`config.mk`:
```
export PLATFORM = ihp-sg13g2
export DESIGN_NAME = energy_budget_dvfs_ctrl
export DESIGN_NICKNAME = d
export VERILOG_FILES = /design/src/rtl/energy_budget_dvfs_ctrl_pkg.sv /design/src/rtl/energy_budget_dvfs_ctrl_sampler.sv /design/src/rtl/energy_budget_dvfs_ctrl.sv
export SDC_FILE = /design/constraint.sdc
export NUM_CORES = 1
export LEC_CHECK = 0
export BUFFER_PORTS_ARGS = -buffer_cell sg13g2_buf_2
export CORE_MARGIN = 35
export CORE_UTILIZATION = 65
export DETAILED_ROUTE_END_ITERATION = 6
export PLACE_DENSITY = 0.88
export SKIP_LAST_GASP = 1
export SYNTH_ARGS = -nofsm -noshare
export SYNTH_HDL_FRONTEND = slang
export SYNTH_HIERARCHICAL = 1
export SYNTH_SLANG_ARGS = --single-unit
```
`constraint.sdc`:
```
create_clock -name clk -period 10.7 [get_ports clk]
set_clock_uncertainty 0.05 [all_clocks]
set_input_delay 1.605 -clock clk [delete_from_list [all_inputs] [get_ports clk]]
set_output_delay 1.605 -clock clk [all_outputs]
set_load 0.005 [all_outputs]
```
`src/rtl/energy_budget_dvfs_ctrl_pkg.sv`:
```
// Shared types and constants for the energy-budget DVFS governor:
// frequency table, FSM state encoding and level width.
package power_pkg;

  localparam int unsigned LEVEL_W  = 3;
  localparam int unsigned NUM_FREQ = 5;

  localparam logic [15:0] FREQ_TABLE [0:NUM_FREQ-1] = '{
    16'd200, 16'd400, 16'd600, 16'd800, 16'd1000
  };

  typedef enum logic [2:0] {
    IDLE,
    MEASURE,
    EVAL,
    REQ,
    SETTLE
  } state_t;

  // Out-of-table levels clamp to the fastest entry.
  function automatic logic [15:0] freq_of(input logic [LEVEL_W-1:0] lvl);
    if (int'(lvl) < NUM_FREQ) return FREQ_TABLE[lvl];
    return FREQ_TABLE[NUM_FREQ-1];
  endfunction

endpackage

```
`src/rtl/energy_budget_dvfs_ctrl_sampler.sv`:
```
// Energy window sampler: holds the window-start snapshot and cycle counter,
// and reports the (modulo 2^64) energy consumed since the snapshot.
module energy_window_sampler (
  input  logic        clk,
  input  logic        reset,
  input  logic        load,
  input  logic        count,
  input  logic [31:0] window_cycles,
  input  logic [63:0] energy_total_pj,
  output logic        window_done,
  output logic [63:0] delta
);

  logic [63:0] snap_q, snap_d;
  logic [31:0] cnt_q, cnt_d;
  logic [31:0] last_cnt;

  // A zero-length window behaves as a one-cycle window.
  assign last_cnt    = (window_cycles == '0) ? '0 : window_cycles - 32'd1;
  assign window_done = (cnt_q == last_cnt);
  assign delta       = energy_total_pj - snap_q;

  always_comb begin
    snap_d = snap_q;
    cnt_d  = cnt_q;
    if (load) begin
      snap_d = energy_total_pj;
      cnt_d  = '0;
    end else if (count) begin
      cnt_d = cnt_q + 32'd1;
    end
  end

  always_ff @(posedge clk or posedge reset) begin
    if (reset) begin
      snap_q <= '0;
      cnt_q  <= '0;
    end else begin
      snap_q <= snap_d;
      cnt_q  <= cnt_d;
    end
  end

endmodule

```
`src/rtl/energy_budget_dvfs_ctrl.sv`:
```
// Windowed energy-budget governor: compares per-window energy against a
// budget and steps the frequency level through a req/ack handshake.
module energy_budget_dvfs_ctrl
  import power_pkg::*;
#(
  parameter int unsigned NUM_LEVELS    = 5,
  parameter int unsigned RESET_LEVEL   = 4,
  parameter int unsigned SETTLE_CYCLES = 16,
  parameter int unsigned LOW_SHIFT     = 2
) (
  input  logic        clk,
  input  logic        reset,
  input  logic        enable,
  input  logic [31:0] window_cycles,
  input  logic [63:0] budget_pj,
  input  logic [63:0] energy_total_pj,
  output logic        freq_req,
  output logic [15:0] freq_req_mhz,
  input  logic        freq_ack,
  output logic [15:0] current_freq_mhz,
  output logic [2:0]  level,
  output logic        over_budget,
  output logic [63:0] window_energy_pj,
  output logic [31:0] window_count
);

  localparam logic [LEVEL_W-1:0] TOP_LEVEL   = LEVEL_W'(NUM_LEVELS - 1);
  localparam logic [LEVEL_W-1:0] RST_LEVEL   = LEVEL_W'(RESET_LEVEL);
  localparam logic [15:0]        SETTLE_LAST = (SETTLE_CYCLES == 0) ? '0 : 16'(SETTLE_CYCLES - 1);

  state_t              state_q, state_d;
  logic                freq_req_q, freq_req_d;
  logic [15:0]         freq_req_mhz_q, freq_req_mhz_d;
  logic [15:0]         cur_freq_q, cur_freq_d;
  logic [LEVEL_W-1:0]  level_q, level_d;
  logic [LEVEL_W-1:0]  target_q, target_d;
  logic                over_q, over_d;
  logic [63:0]         win_energy_q, win_energy_d;
  logic [31:0]         win_count_q, win_count_d;
  logic [15:0]         settle_q, settle_d;

  logic                samp_load, samp_count, window_done;
  logic [63:0]         delta, low_thresh;
  logic                step_down, step_up;
  logic [LEVEL_W-1:0]  eval_target;

  energy_window_sampler u_sampler (
    .clk             (clk),
    .reset           (reset),
    .load            (samp_load),
    .count           (samp_count),
    .window_cycles   (window_cycles),
    .energy_total_pj (energy_total_pj),
    .window_done     (window_done),
    .delta           (delta)
  );

  // Hysteresis band: hold while delta lies in [budget - budget>>LOW_SHIFT, budget].
  always_comb begin
    low_thresh  = budget_pj - (budget_pj >> LOW_SHIFT);
    step_down   = (delta > budget_pj);
    step_up     = !step_down && (delta < low_thresh);
    eval_target = level_q;
    if (step_down && level_q != '0)
      eval_target = level_q - 1'b1;
    else if (step_up && level_q != TOP_LEVEL)
      eval_target = level_q + 1'b1;
  end

  always_comb begin
    state_d        = state_q;
    freq_req_d     = freq_req_q;
    freq_req_mhz_d = freq_req_mhz_q;
    cur_freq_d     = cur_freq_q;
    level_d        = level_q;
    target_d       = target_q;
    over_d         = 1'b0;
    win_energy_d   = win_energy_q;
    win_count_d    = win_count_q;
    settle_d       = settle_q;
    samp_load      = 1'b0;
    samp_count     = 1'b0;
    unique case (state_q)
      IDLE: begin
        if (enable) begin
          samp_load = 1'b1;
          state_d   = MEASURE;
        end
      end
      MEASURE: begin
        if (!enable) begin
          state_d = IDLE;
        end else begin
          samp_count = 1'b1;
          if (window_done) state_d = EVAL;
        end
      end
      EVAL: begin
        win_energy_d = delta;
        win_count_d  = win_count_q + 32'd1;
        over_d       = step_down;
        if (eval_target != level_q) begin
          target_d       = eval_target;
          freq_req_mhz_d = freq_of(eval_target);
          freq_req_d     = 1'b1;
          state_d        = REQ;
        end else begin
          samp_load = 1'b1;
          state_d   = enable ? MEASURE : IDLE;
        end
      end
      REQ: begin
        if (freq_ack) begin
          freq_req_d = 1'b0;
          level_d    = target_q;
          cur_freq_d = freq_of(target_q);
          settle_d   = '0;
          state_d    = SETTLE;
        end
      end
      SETTLE: begin
        if (settle_q == SETTLE_LAST) begin
          samp_load = 1'b1;
          state_d   = enable ? MEASURE : IDLE;
        end else begin
          settle_d = settle_q + 16'd1;
        end
      end
      default: state_d = IDLE;
    endcase
  end

  always_ff @(posedge clk or posedge reset) begin
    if (reset) begin
      state_q        <= IDLE;
      freq_req_q     <= 1'b0;
      freq_req_mhz_q <= freq_of(RST_LEVEL);
      cur_freq_q     <= freq_of(RST_LEVEL);
      level_q        <= RST_LEVEL;
      target_q       <= RST_LEVEL;
      over_q         <= 1'b0;
      win_energy_q   <= '0;
      win_count_q    <= '0;
      settle_q       <= '0;
    end else begin
      state_q        <= state_d;
      freq_req_q     <= freq_req_d;
      freq_req_mhz_q <= freq_req_mhz_d;
      cur_freq_q     <= cur_freq_d;
      level_q        <= level_d;
      target_q       <= target_d;
      over_q         <= over_d;
      win_energy_q   <= win_energy_d;
      win_count_q    <= win_count_d;
      settle_q       <= settle_d;
    end
  end

  assign freq_req         = freq_req_q;
  assign freq_req_mhz     = freq_req_mhz_q;
  assign current_freq_mhz = cur_freq_q;
  assign level            = level_q;
  assign over_budget      = over_q;
  assign window_energy_pj = win_energy_q;
  assign window_count     = win_count_q;

endmodule

```
Word-level counts from Yosys, hierarchy flattened
Memories as Yosys holds them, arrays and structs flattened.
Cells that the tools add are included.

storage, ports and cells
  flip-flop bits (word level) = 251
  ROM bits = 256
  input bits = 164
  output and inout port bits = 133
  logic and storage cells = 98
  memories kept = 2

memories
  memory            depth  width  read ports  clocked after memory_dff  wr ports  RTL line                           RTL
  (name not given)  8      16     1           0                         0         energy_budget_dvfs_ctrl_pkg.sv:22  if (int'(lvl) < NUM_FREQ) return FREQ_TABLE[lvl];
  (name not given)  8      16     1           0                         0         energy_budget_dvfs_ctrl_pkg.sv:22

cells by class
  $add $sub $neg = 8
  $lt $le $gt $ge = 6
  equality and inequality tests = 14
  mux-type cells = 39
  bitwise logic cells = 2
  reduce and logical (&&, ||, !) cells = 15

operator list
  kind                   number
  $mux 16                10
  $mux 32                3
  $add 32x1->32 const B  2
  $gt 64x64->1           1
  $lt 64x64->1           1
  $sub 64x62->64         1
  $sub 64x64->64         1
  $eq 32x32->1           1
  $logic_not 32->1       1
  $pmux 16 s2            1
  $sub 32x1->32 const B  1
  $mux 3                 7
  $add 16x1->16 const B  1
  $eq 16x4->1 const B    1
  $pmux 3 s5             1
  $mux 1                 14
  $ne 2x2->1 const B     5
  $ge 4x4->1 const B     2
  $not 3->4              2
  $eq 3x2->1 const B     2
  $lt 3x3->1 const B     2
  $reduce_and 3->1       2
  $reduce_bool 2->1      3
  $reduce_and 2->1       2
  other kinds (15)       17

Depth between registers and ports, before layout
Gate-level depths: netlist (run 1).

  depth in word-level cells = 13
  depth in mapped cells = 42
  gate-level depth less buffers = 36

Modules after synthesis
The synthesis (run 1) kept the hierarchy.

modules (own cells, without submodules)
  module                   instances  cells an instance  area an instance (um2)  sequential area each (um2)
  energy_budget_dvfs_ctrl  1          2215               26816.3                 6613.5
  energy_window_sampler    1          1211               16105.9                 4702.9

Least setup slack after synthesis (run 1)
Ideal clock, no wire load.

  path type = input port to flip-flop
  start = in energy_total_pj[26]
  end = reg u_sampler.snap_q[23]
  setup time = 119 ps
  data arrival time = 5862 ps
  required time = 10531 ps
  slack = 4669 ps
  cell stages on the path = 39
  buffers on the path = 7
  cell sequence = buf_8 -> xnor2_1 -> and3_2 -> a221oi_1 -> o21ai_1 -> nand4_1 -> a21o_1 -> a221oi_1 -> a21o_2 -> a21o_2 -> a221oi_1 -> or4_1 -> nand4_1 -> and4_1 -> buf_8 -> o21ai_1 -> o21ai_1 -> o21ai_1 -> (+3 left out) -> nor2b_1 -> o21ai_1 -> or3_1 -> nor2_1 -> and2_1 -> and2_1 -> and2_1 -> a221oi_1 -> a22oi_1 -> buf_1 -> inv_1 -> o21ai_1 -> and2_1 -> o21ai_1 -> buf_1 -> buf_4 -> buf_1 -> mux2_1

on the way
  cells in the longest elaborated chain, start to end = 10
  elaborated cells between the ends (all ways) = 12
  those cells by class = add/sub (1); order compare (2); eq/ne (1); mux (4); reduce/logical (4)

RTL lines
  what                  RTL line                               RTL
  start, declared       energy_budget_dvfs_ctrl.sv:16          input logic [63:0] energy_total_pj,
  $sub 64x64->64 (*)    energy_budget_dvfs_ctrl_sampler.sv:21  assign delta = energy_total_pj - snap_q;
  net delta[63]         energy_budget_dvfs_ctrl.sv:43          logic [63:0] delta, low_thresh;
  $gt 64x64->1          energy_budget_dvfs_ctrl.sv:61          step_down = (delta > budget_pj);
  $logic_not 1->1       energy_budget_dvfs_ctrl.sv:62          step_up = !step_down && (delta < low_thresh);
  $logic_and 1x1->1     energy_budget_dvfs_ctrl.sv:62
  $logic_and 1x1->1     energy_budget_dvfs_ctrl.sv:66          else if (step_up && level_q != TOP_LEVEL)
  $mux 3                energy_budget_dvfs_ctrl.sv:66
  $mux 3 (*)            energy_budget_dvfs_ctrl.sv:64          if (step_down && level_q != '0)
  $ne 3x3->1 (*)        energy_budget_dvfs_ctrl.sv:102         if (eval_target != level_q) begin
  $mux 1 (*)            energy_budget_dvfs_ctrl.sv:102
  $pmux 1 s3 (*)        energy_budget_dvfs_ctrl.sv:83          unique case (state_q)
  net samp_load         energy_budget_dvfs_ctrl.sv:42          logic samp_load, samp_count, window_done;
  end signal, assigned  energy_budget_dvfs_ctrl_sampler.sv:39  snap_q <= snap_d;
  end, declared         energy_budget_dvfs_ctrl_sampler.sv:14  logic [63:0] snap_q, snap_d;

Mark *: on every way through the listed nets, which the timed path passes. The rest lies on a longest branch.
A chain may end at the register's enable or synchronous reset.

Worst setup path after layout (run 1)
  start = in energy_total_pj[21]
  end = reg u_sampler.snap_q[20]

Same word-level chain as after synthesis.

==> results.tsv, run 1 <==
metric	value	unit
synthCells	3426	
start_util	66.0	%
clock_sinks	231	
ys_types	39	
hpwlAfterDp	87400	um
synthXorXnorAreaFrac	11.6	%
antenna_found_initial	0	
worst_pin_slew	0.764	ns
core_area	65000	um2
worstPathRequired	10.83	ns
muxShareOfSynthArea	4.06	%
htree_levels	3	
status	finished clean	
grt_start_max_net_pins	9	
routed_via_density	6.96	
n_antenna_cell	0	
tns	0	ns
finalPower	5.20	mW
cts-root-buf	buf_8	
clk_latency	0.31	ns
cp-end-kind	flop	
rows	67	
hold_viol_final	0	
p_leak	1500	nW
cts_buffers	38	
drc	0	
gr-usage-all-layers	12.3	%
n_tap_cell	0	
synth_comb_area_leader	simple AND/OR/NAND/NOR gates	
routed_wirelength	105000	um
final_cell_mix	o21ai_1, nor2_1, nand2_1	
power_density	115	nW/um2
multi_input_area	27200	um2
period_minus_slack	7.45	ns
synthSimpleGateAreaFrac	29.9	%
syn_avg_cell_area	12.5	um2
first_pass_iters	5	
clockBufferDepth	3	
yosysSeqAreaShare	26.4	%
ant_nets	0	
drv_fanout	0	
arrival	7.58	ns
synth_compound_area_share	17.8	%
drtIter0Drc	2499	
cp_max_fo	7	
hold_class	reg2reg	
grt_pass1_vias	23151	
fillers	3128	
grt_pass1_wl	159000	um
post-place-cells	3563	
layout.cells.non_filler	3605	
io_buffers	278	
ios	297	
cts_tree	done	
die_h	327	um
final_common_cell	o21ai_1	
die_w	327	um
rsz0062_at_grt	no	
synth_area	42900	um2
drive_gt1_share	10.0	%
synth-seq-cells	231	
routedWlPerCell	29.2	um
cp_slowest_stage_delay	0.46	ns
finalMaxSlewViolations	0	
gp_congestion	0.555	
peakVddDrop	2570	uV
fmax	134	MHz
cts_hold_buf	0	
overflow	0	
ys_warn_count	4	
final_nets	3767	
crit_type	in2reg	
die_area	107000	um2
cp_slowest_cell	o21ai_1	
regArea	11300	um2
cts.repair.resized	0	
num_vias	25104	
start_kind	primary input	
post-cts-setup-buffer-count	0	
maxCapViolations	0	
clkTransAtPathRegs	0.02	ns
fin_crit_sh	69.6	%
max_slew_margin	69.5	%
finalSetupViolCount	0	
area_delta_synth_final	5.76	%
synth-main-ff-cell	dfrbpq_1	
[critical path, delay by kind of cell]
kind	cells	cell delay, ns
AND/OR/NAND/NOR	17	2.39
AO/OA/AOI/OAI	10	1.62
buffers and inverters	6	1.16
XOR/XNOR	2	0.58
multiplexers	1	0.21
[sequential cells by signal, indices dropped and copies added, names as in the netlist]
register and flops:
target_q 3, u_sampler/snap_q 64, freq_req 1, window_energy_pj 64, level 3, current_freq_mhz 6
window_count 32, u_sampler/cnt_q 32, state_q 3, over_budget 1, settle_q 16, freq_req_mhz 6
[layout make-up]
| class | instances | share of cell area, % |
|---|---|---|
| clock buffers | 41 | 3.67 |
| clock inverters | 1 | 0.0120 |
| inverters | 203 | 2.45 |
| multi-input cells | 2636 | 60.0 |
| flip-flops and latches | 231 | 24.9 |
| tie cells | 18 | 0.288 |
| repair buffers | 475 | 8.71 |
[per-layer routing]
metal | GRT usage (%) | wire [um] | up-vias
Metal5 | 0.0159 | 299 | -
Metal4 | 1.16 | 9610 | 48
Metal3 | 18.8 | 45000 | 1555
Metal2 | 30.3 | 50400 | 11437
Metal1 | - | - | 12064
[cells by family after synthesis]
| family | after synthesis |
|---|---|
| AOI/OAI and AO/OA | 755 |
| xor gates and xnor gates | 344 |
| buffers and inverters | 558 |
| DFF | 231 |
| muxes | 96 |
| other | 1 |
| and+or+nand+nor | 1441 |
[synthesized netlist by cell type, types with 20 or more instances]
cell	instances	area, um2
and2_1	67	608
or2_1	48	435
nand2_1	292	2120
a21o_1	53	673
and4_1	20	290
buf_2	72	653
mux2_1	96	1740
a21oi_1	177	1610
nor2b_1	128	1160
nand2b_1	134	1220
o21ai_1	364	3300
nor4_1	42	457
or3_1	30	381
dfrbpq_1	231	11300
xor2_1	117	1700
inv_1	200	1090
nor3_1	90	816
nor2_1	294	2130
nand3_1	142	1290
xnor2_1	227	3290
or4_1	21	305
buf_8	24	566
nand3b_1	29	368
a22oi_1	75	814
a221oi_1	82	1190
buf_1	235	1710
nand4_1	49	533
buf_4	24	348
[worst paths after layout]
kind | from | to | slack, ns | depth (start not counted)
max | energy_total_pj[21] | u_sampler/snap_q[20]$_DFFE_PP0P_ | 3.25 | 36
min reg2reg | window_count[31]$_DFFE_PP0P_ | window_count[31]$_DFFE_PP0P_ | 0.23 | 1
min | window_count[31]$_DFFE_PP0P_ | window_count[31]$_DFFE_PP0P_ | 0.23 | 1
max in group asynchronous | reset | window_energy_pj[45]$_DFFE_PP0P_ | 7.59 | 7
max reg2reg | u_sampler/snap_q[21]$_DFFE_PP0P_ | u_sampler/snap_q[20]$_DFFE_PP0P_ | 4.39 | 35
min in group asynchronous | reset | u_sampler/snap_q[7]$_DFFE_PP0P_ | 1.56 | 2
[per-stage QoR]
step / util (%) / hold WS (ns) / setup slack [ns] / instance area [um2]
final: 69.8 / 0.228 / 3.25 / 45400
after floorplan: - / 0.217 / 4.67 / 43000
after detailed placement: 67.2 / 0.222 / 3.05 / 43700
after CTS: 69.8 / 0.232 / 3.38 / 45400
after global placement: 67.2 / 0.222 / 3.31 / 43700
after global routing: 69.8 / 0.240 / 2.87 / 45400
[power by group]
part	total [mW]	internal, mW	switching [mW]
sequential	1.76	1.59	0.170
combinational	2.68	1.06	1.61
clock	0.763	0.495	0.267
No activity file was read; power rests on OpenSTA's default activity.
==> inputs of run 2 (changes only) <==
- CORE_UTILIZATION: 65 -> 56
- PLACE_DENSITY: 0.88 -> 0.8
- clock period: 10.7 -> 6.38 ns (I/O delays scaled with it)
==> run 2 against run 1 <==
Against the previous run: clock power rose by 69%; die area rose by 13%; combinational power rose by 61%; cell area rose by 0.19%; flip-flop and latch count did not move; via count fell by 5.9%; total power rose by 64%; highest routed layer unchanged.
==> results.tsv, run 2 (synthesized netlist as in run 1, its figures left out) <==
metric	value	unit	change
status	finished clean		
pre_cts_ws	0.230	ns	-2.82 ns
die_w	347	um	+6.1%
crit_type	in2reg		
cts-root-buf	buf_8		
routedWlPerCell	27.2	um	-7.0%
cp_slowest_cell	a221oi_1		
core_area	75200	um2	+16%
arrival	6.06	ns	-1.52 ns
cts.repair.resized	0		unchanged
clkTransAtPathRegs	0.02	ns	about the same
period_minus_slack	5.92	ns	
antenna_found_initial	0		unchanged
overflow	0		unchanged
routed_wirelength	98200	um	-6.8%
place_area	43800	um2	+0.20%
drv_fanout	0		unchanged
hpwlAfterDp	81200	um	-7.0%
switchingPower	3.22	mW	+57%
finalWorstSetupSlack	0.457	ns	-2.79 ns
fillers	4241		+36%
power.share.switching	37.8	%	-1.6 points
cp-end-kind	flop		
die_h	347	um	+6.1%
finalMaxSlewViolations	0		unchanged
intPower	5.30	mW	+68%
worst-path-buf-inv	5		-1
worstPathRequired	6.51	ns	-4.32 ns
grt_start_max_net_pins	9		unchanged
post-place-cells	3572		+0.25%
grt_pass1_wl	148000	um	-6.6%
power_frac_comb	50.5	%	-0.9 points
rsz0062_at_grt	no		
rows	72		+7.5%
post-cts-setup-buffer-count	0		unchanged
start_kind	primary input		
first_pass_iters	5		unchanged
clockPowerShare	15.1	%	+0.4 points
drc	0		unchanged
final_common_cell	o21ai_1		
worst_pin_slew	0.676	ns	-0.0877 ns
finalSetupViolCount	0		unchanged
drtIter0Drc	1539		-38%
drive_gt1_share	10.1	%	+0.058 points
final_nets	3776		+0.24%
peakVddDrop	4660	uV	+81%
io_buffers	278		unchanged
fmax	169	MHz	
p_leak	2070	nW	+38%
gr-usage-all-layers	10.1	%	-2.1 points
hold_class	reg2reg		
gp_congestion	0.553		-0.32%
path_delay_family	simple AND/OR/NAND/NOR gates		
whs	0.228	ns	+0.000162 ns
finalPower	8.52	mW	+64%
finalInstanceArea	45500	um2	+0.19%
die_area	120000	um2	+13%
n_tap_cell	0		unchanged
ant_nets	0		unchanged
cp_slowest_stage_delay	0.29	ns	-0.17 ns
cp_max_fo	8		+1
grt_pass1_vias	22608		-2.3%
start_util	57.0	%	-9.0 points
clockBufferDepth	3		unchanged
max_slew_margin	73.0	%	+3.5 points
power_density	187	nW/um2	+63%
maxCapViolations	0		unchanged
fin_crit_sh	92.8	%	
utilization	60.4	%	-9.4 points
final_cell_mix	o21ai_1, nor2_1, nand2_1		
ios	297		unchanged
clk_latency	0.31	ns	about the same
num_vias	23619		-5.9%
cts_buffers	38		unchanged
clock_sinks	231		unchanged
tns	0	ns	unchanged
routed_via_density	6.54		-6.1%
wl_metal2	46700	um	-7.4%
area_delta_synth_final	5.96	%	
cpMostUsedCell	o21ai_1		
cts_tree	done		
n_antenna_cell	0		unchanged
dr_wl_metal3	47300	um	+5.0%
p_seq_share	34.4	%	+0.5 points
hold_viol_final	0		unchanged
cts_hold_buf	0		unchanged
wl_metal4	4140	um	-57%
layout.cells.non_filler	3614		+0.25%
htree_levels	3		unchanged
[run 2: cell count changes in the layout (fill, tap and decap cells not counted)]
cell,previous run,this run
buf_8,9,10
buf_1,197,203
buf_2,278,280
[run 2: final timing paths]
path / start / endpoint / slack [ns] / cells after the start
worst max-delay path: energy_total_pj[20] / u_sampler/snap_q[3]$_DFFE_PP0P_ / 0.46 / 36
worst min-delay path: window_count[31]$_DFFE_PP0P_ / window_count[31]$_DFFE_PP0P_ / 0.23 / 1
worst max register to register: u_sampler/snap_q[20]$_DFFE_PP0P_ / u_sampler/snap_q[3]$_DFFE_PP0P_ / 0.94 / 35
worst min register to register: window_count[31]$_DFFE_PP0P_ / window_count[31]$_DFFE_PP0P_ / 0.23 / 1
max in group asynchronous: reset / window_energy_pj[1]$_DFFE_PP0P_ / 3.86 / 8
min in group asynchronous: reset / window_energy_pj[62]$_DFFE_PP0P_ / 0.85 / 2
[run 2: power groups by stage]
| stage | logic [mW] | registers (mW) | clock network, mW |
|---|---|---|---|
| 5_1_grt | 4.74 | 2.98 | 1.35 |
| 3_5_place_dp | 4.24 | 2.94 | 0 |
| 3_3_place_gp | 4.17 | 2.93 | 0 |
| 4_1_cts | 4.26 | 2.93 | 1.30 |
| 2_1_floorplan | 3.36 | 2.85 | 0 |
| 6_report | 4.31 | 2.93 | 1.29 |
[run 2: area by class of cell]
class                   instances  area (um2)  share of cell area, %
clock buffers                  41        1660                   3.66
tie cells                      18         131                  0.287
flip-flops and latches        231       11300                   24.9
clock inverters                 1        5.44                 0.0120
multi-input cells            2636       27200                   59.8
repair buffers                484        4040                   8.88
inverters                     203        1110                   2.44
[run 2: worst register-to-register path, delay by kind of cell (launching register included)]
kind,cells,stage delay [ns]
AO/OA/AOI/OAI,12,1.51
XOR/XNOR,2,0.46
buffers and inverters,4,0.62
flip-flops,1,0.22
multiplexers,1,0.18
AND/OR/NAND/NOR,16,2.28
[run 2: metal layers]
layer / up-vias / share of wire [%] / track usage, %
Metal5: - / 0.060 / 0
Metal4: 4 / 4.2 / 0.0344
Metal3: 760 / 48 / 17.8
Metal2: 10786 / 48 / 23.1
Metal1: 12069 / - / -
==> inputs of run 3 (changes only) <==
- CORE_UTILIZATION: 56 -> 40
- PLACE_DENSITY: 0.8 -> 0.6
==> run 3 against run 2 <==
Against the previous run: clock power is 10% higher; global-route usage decreased by 1.8 points; wire length up 8.0%; first-iteration DRC count decreased by 31%; final cell count is essentially flat; utilization is 17 points lower; register-to-register slack gained 0.12 ns; via count shrank 3.1%; critical endpoint is now u_sampler/cnt_q[4]$_DFFE_PP0P_; largest cell class unchanged.
==> results.tsv, run 3 (synthesized netlist as in run 1, its figures left out) <==
metric	value	unit	change
final_nets	3778		+0.053%
peakVddDrop	4180	uV	-10%
first_pass_iters	4		-1
status	finished clean		
start_kind	primary input		
routed_wirelength	106000	um	+8.0%
utilization	43.5	%	-17 points
die_h	398	um	+15%
htree_levels	3		unchanged
overflow	0		unchanged
cts_hold_buf	0		unchanged
regArea	11300	um2	unchanged
cts-root-buf	buf_16		
core_area	105000	um2	+40%
hold_class	reg2reg		
maxCapViolations	0		unchanged
n_antenna_cell	0		unchanged
n_tap_cell	0		unchanged
cts.repair.resized	0		unchanged
ant_nets	0		unchanged
cts_tree	done		
die_area	158000	um2	+31%
io_buffers	278		unchanged
clock_sinks	231		unchanged
gr-usage-all-layers	8.37	%	-1.8 points
crit_type	in2reg		
hold_viol_final	0		unchanged
drive_gt1_share	10.1	%	+0.050 points
routed_via_density	6.33		-3.1%
ios	297		unchanged
cts_buffers	38		unchanged
cpMostUsedCell	o21ai_1		
num_vias	22898		-3.1%
grt_start_max_net_pins	9		unchanged
clockBufferDepth	3		unchanged
drtIter0Drc	1064		-31%
place_area	43800	um2	about the same
cp_slowest_cell	a221oi_1		
rows	85		+18%
die_w	398	um	+15%
finalPower	8.69	mW	+2.0%
finalMaxSlewViolations	0		unchanged
cp-end-kind	flop		
worst_pin_slew	0.593	ns	-0.0834 ns
finalInstanceArea	45700	um2	+0.48%
grt_pass1_vias	23028		+1.9%
hpwlAfterDp	88900	um	+9.4%
grt_pass1_wl	158000	um	+6.4%
tns	0	ns	unchanged
post-cts-setup-buffer-count	0		unchanged
power_density	190	nW/um2	+1.5%
pre_cts_ws	0.251	ns	+0.0203 ns
worstPathRequired	6.47	ns	-0.04 ns
clk_latency	0.27	ns	-0.04 ns
finalWorstSetupSlack	0.525	ns	+0.0681 ns
multi_input_area	27200	um2	unchanged
rsz0062_at_grt	no		
arrival	5.94	ns	-0.12 ns
period_minus_slack	5.86	ns	-0.0681 ns
cp_slowest_stage_delay	0.31	ns	+0.02 ns
antenna_found_initial	0		unchanged
fillers	6753		+59%
final_common_cell	o21ai_1		
fmax	171	MHz	+1.2%
cp_max_fo	8		unchanged
final_cell_mix	o21ai_1, nor2_1, nand2_1		
area_delta_synth_final	6.47	%	
max_slew_margin	76.4	%	+3.3 points
drc	0		unchanged
drv_fanout	0		unchanged
start_util	40.8	%	-16 points
routedWlPerCell	29.3	um	+7.9%
finalSetupViolCount	0		unchanged
p_leak	3890	nW	+88%
fin_crit_sh	91.8	%	-1.1 points
clkTransAtPathRegs	0.02	ns	about the same
gp_congestion	0.548		-1.0%
==> run 3: cell count changes in the layout (fill, tap and decap cells not counted) <==
cell    change
buf_8       -9
buf_16      +9
buf_4       +1
buf_2       +1
==> run 3: critical path, delay by kind of cell <==
family | cells | cell delay, ns
and+or+nand+nor | 16 | 2.23
AOI/OAI and AO/OA | 13 | 1.57
buffers and inverters | 6 | 0.75
xor gates and xnor gates | 2 | 0.46
==> run 3: worst paths after layout <==
path	start	end	slack, ns	cells past startpoint
setup / recovery	energy_total_pj[21]	u_sampler/cnt_q[4]$_DFFE_PP0P_	0.52	37
hold / removal	window_count[31]$_DFFE_PP0P_	window_count[31]$_DFFE_PP0P_	0.23	1
min in group asynchronous	reset	u_sampler/snap_q[61]$_DFFE_PP0P_	0.98	2
max in group asynchronous	reset	u_sampler/snap_q[12]$_DFFE_PP0P_	4.15	6
setup reg to reg	u_sampler/snap_q[21]$_DFFE_PP0P_	u_sampler/cnt_q[4]$_DFFE_PP0P_	1.06	36
hold reg to reg	window_count[31]$_DFFE_PP0P_	window_count[31]$_DFFE_PP0P_	0.23	1
==> run 3: per-stage QoR <==
stage	hold slack [ns]	std cells
final	0.226	3616
after global routing	0.240	3616
after CTS	0.232	3615
after detailed placement	0.226	3573
after global placement	0.220	3573
after floorplan	0.217	3443
==> run 3: area by class of cell <==
type	instances	area share (%)
inverters	203	2.43
tie cells	18	0.286
repair buffers	486	8.89
flip-flops and latches	231	24.8
multi-input cells	2636	59.6
clock inverters	1	0.0119
clock buffers	41	4.07
==> run 3: report_power, final <==
part / switching, mW / internal, mW
sequential: 0.253 / 2.67
combinational: 2.54 / 1.80
clock: 0.484 / 0.935
total: 3.28 / 5.41
==> run 3: metal layers <==
| layer | global-route usage, % | up-vias | routed length [um] |
|---|---|---|---|
| Metal1 | - | 12073 | - |
| Metal2 | 18.4 | 10509 | 52000 |
| Metal3 | 15.2 | 316 | 52100 |
| Metal4 | 0 | 0 | 1840 |
| Metal5 | 0 | - | 0 |
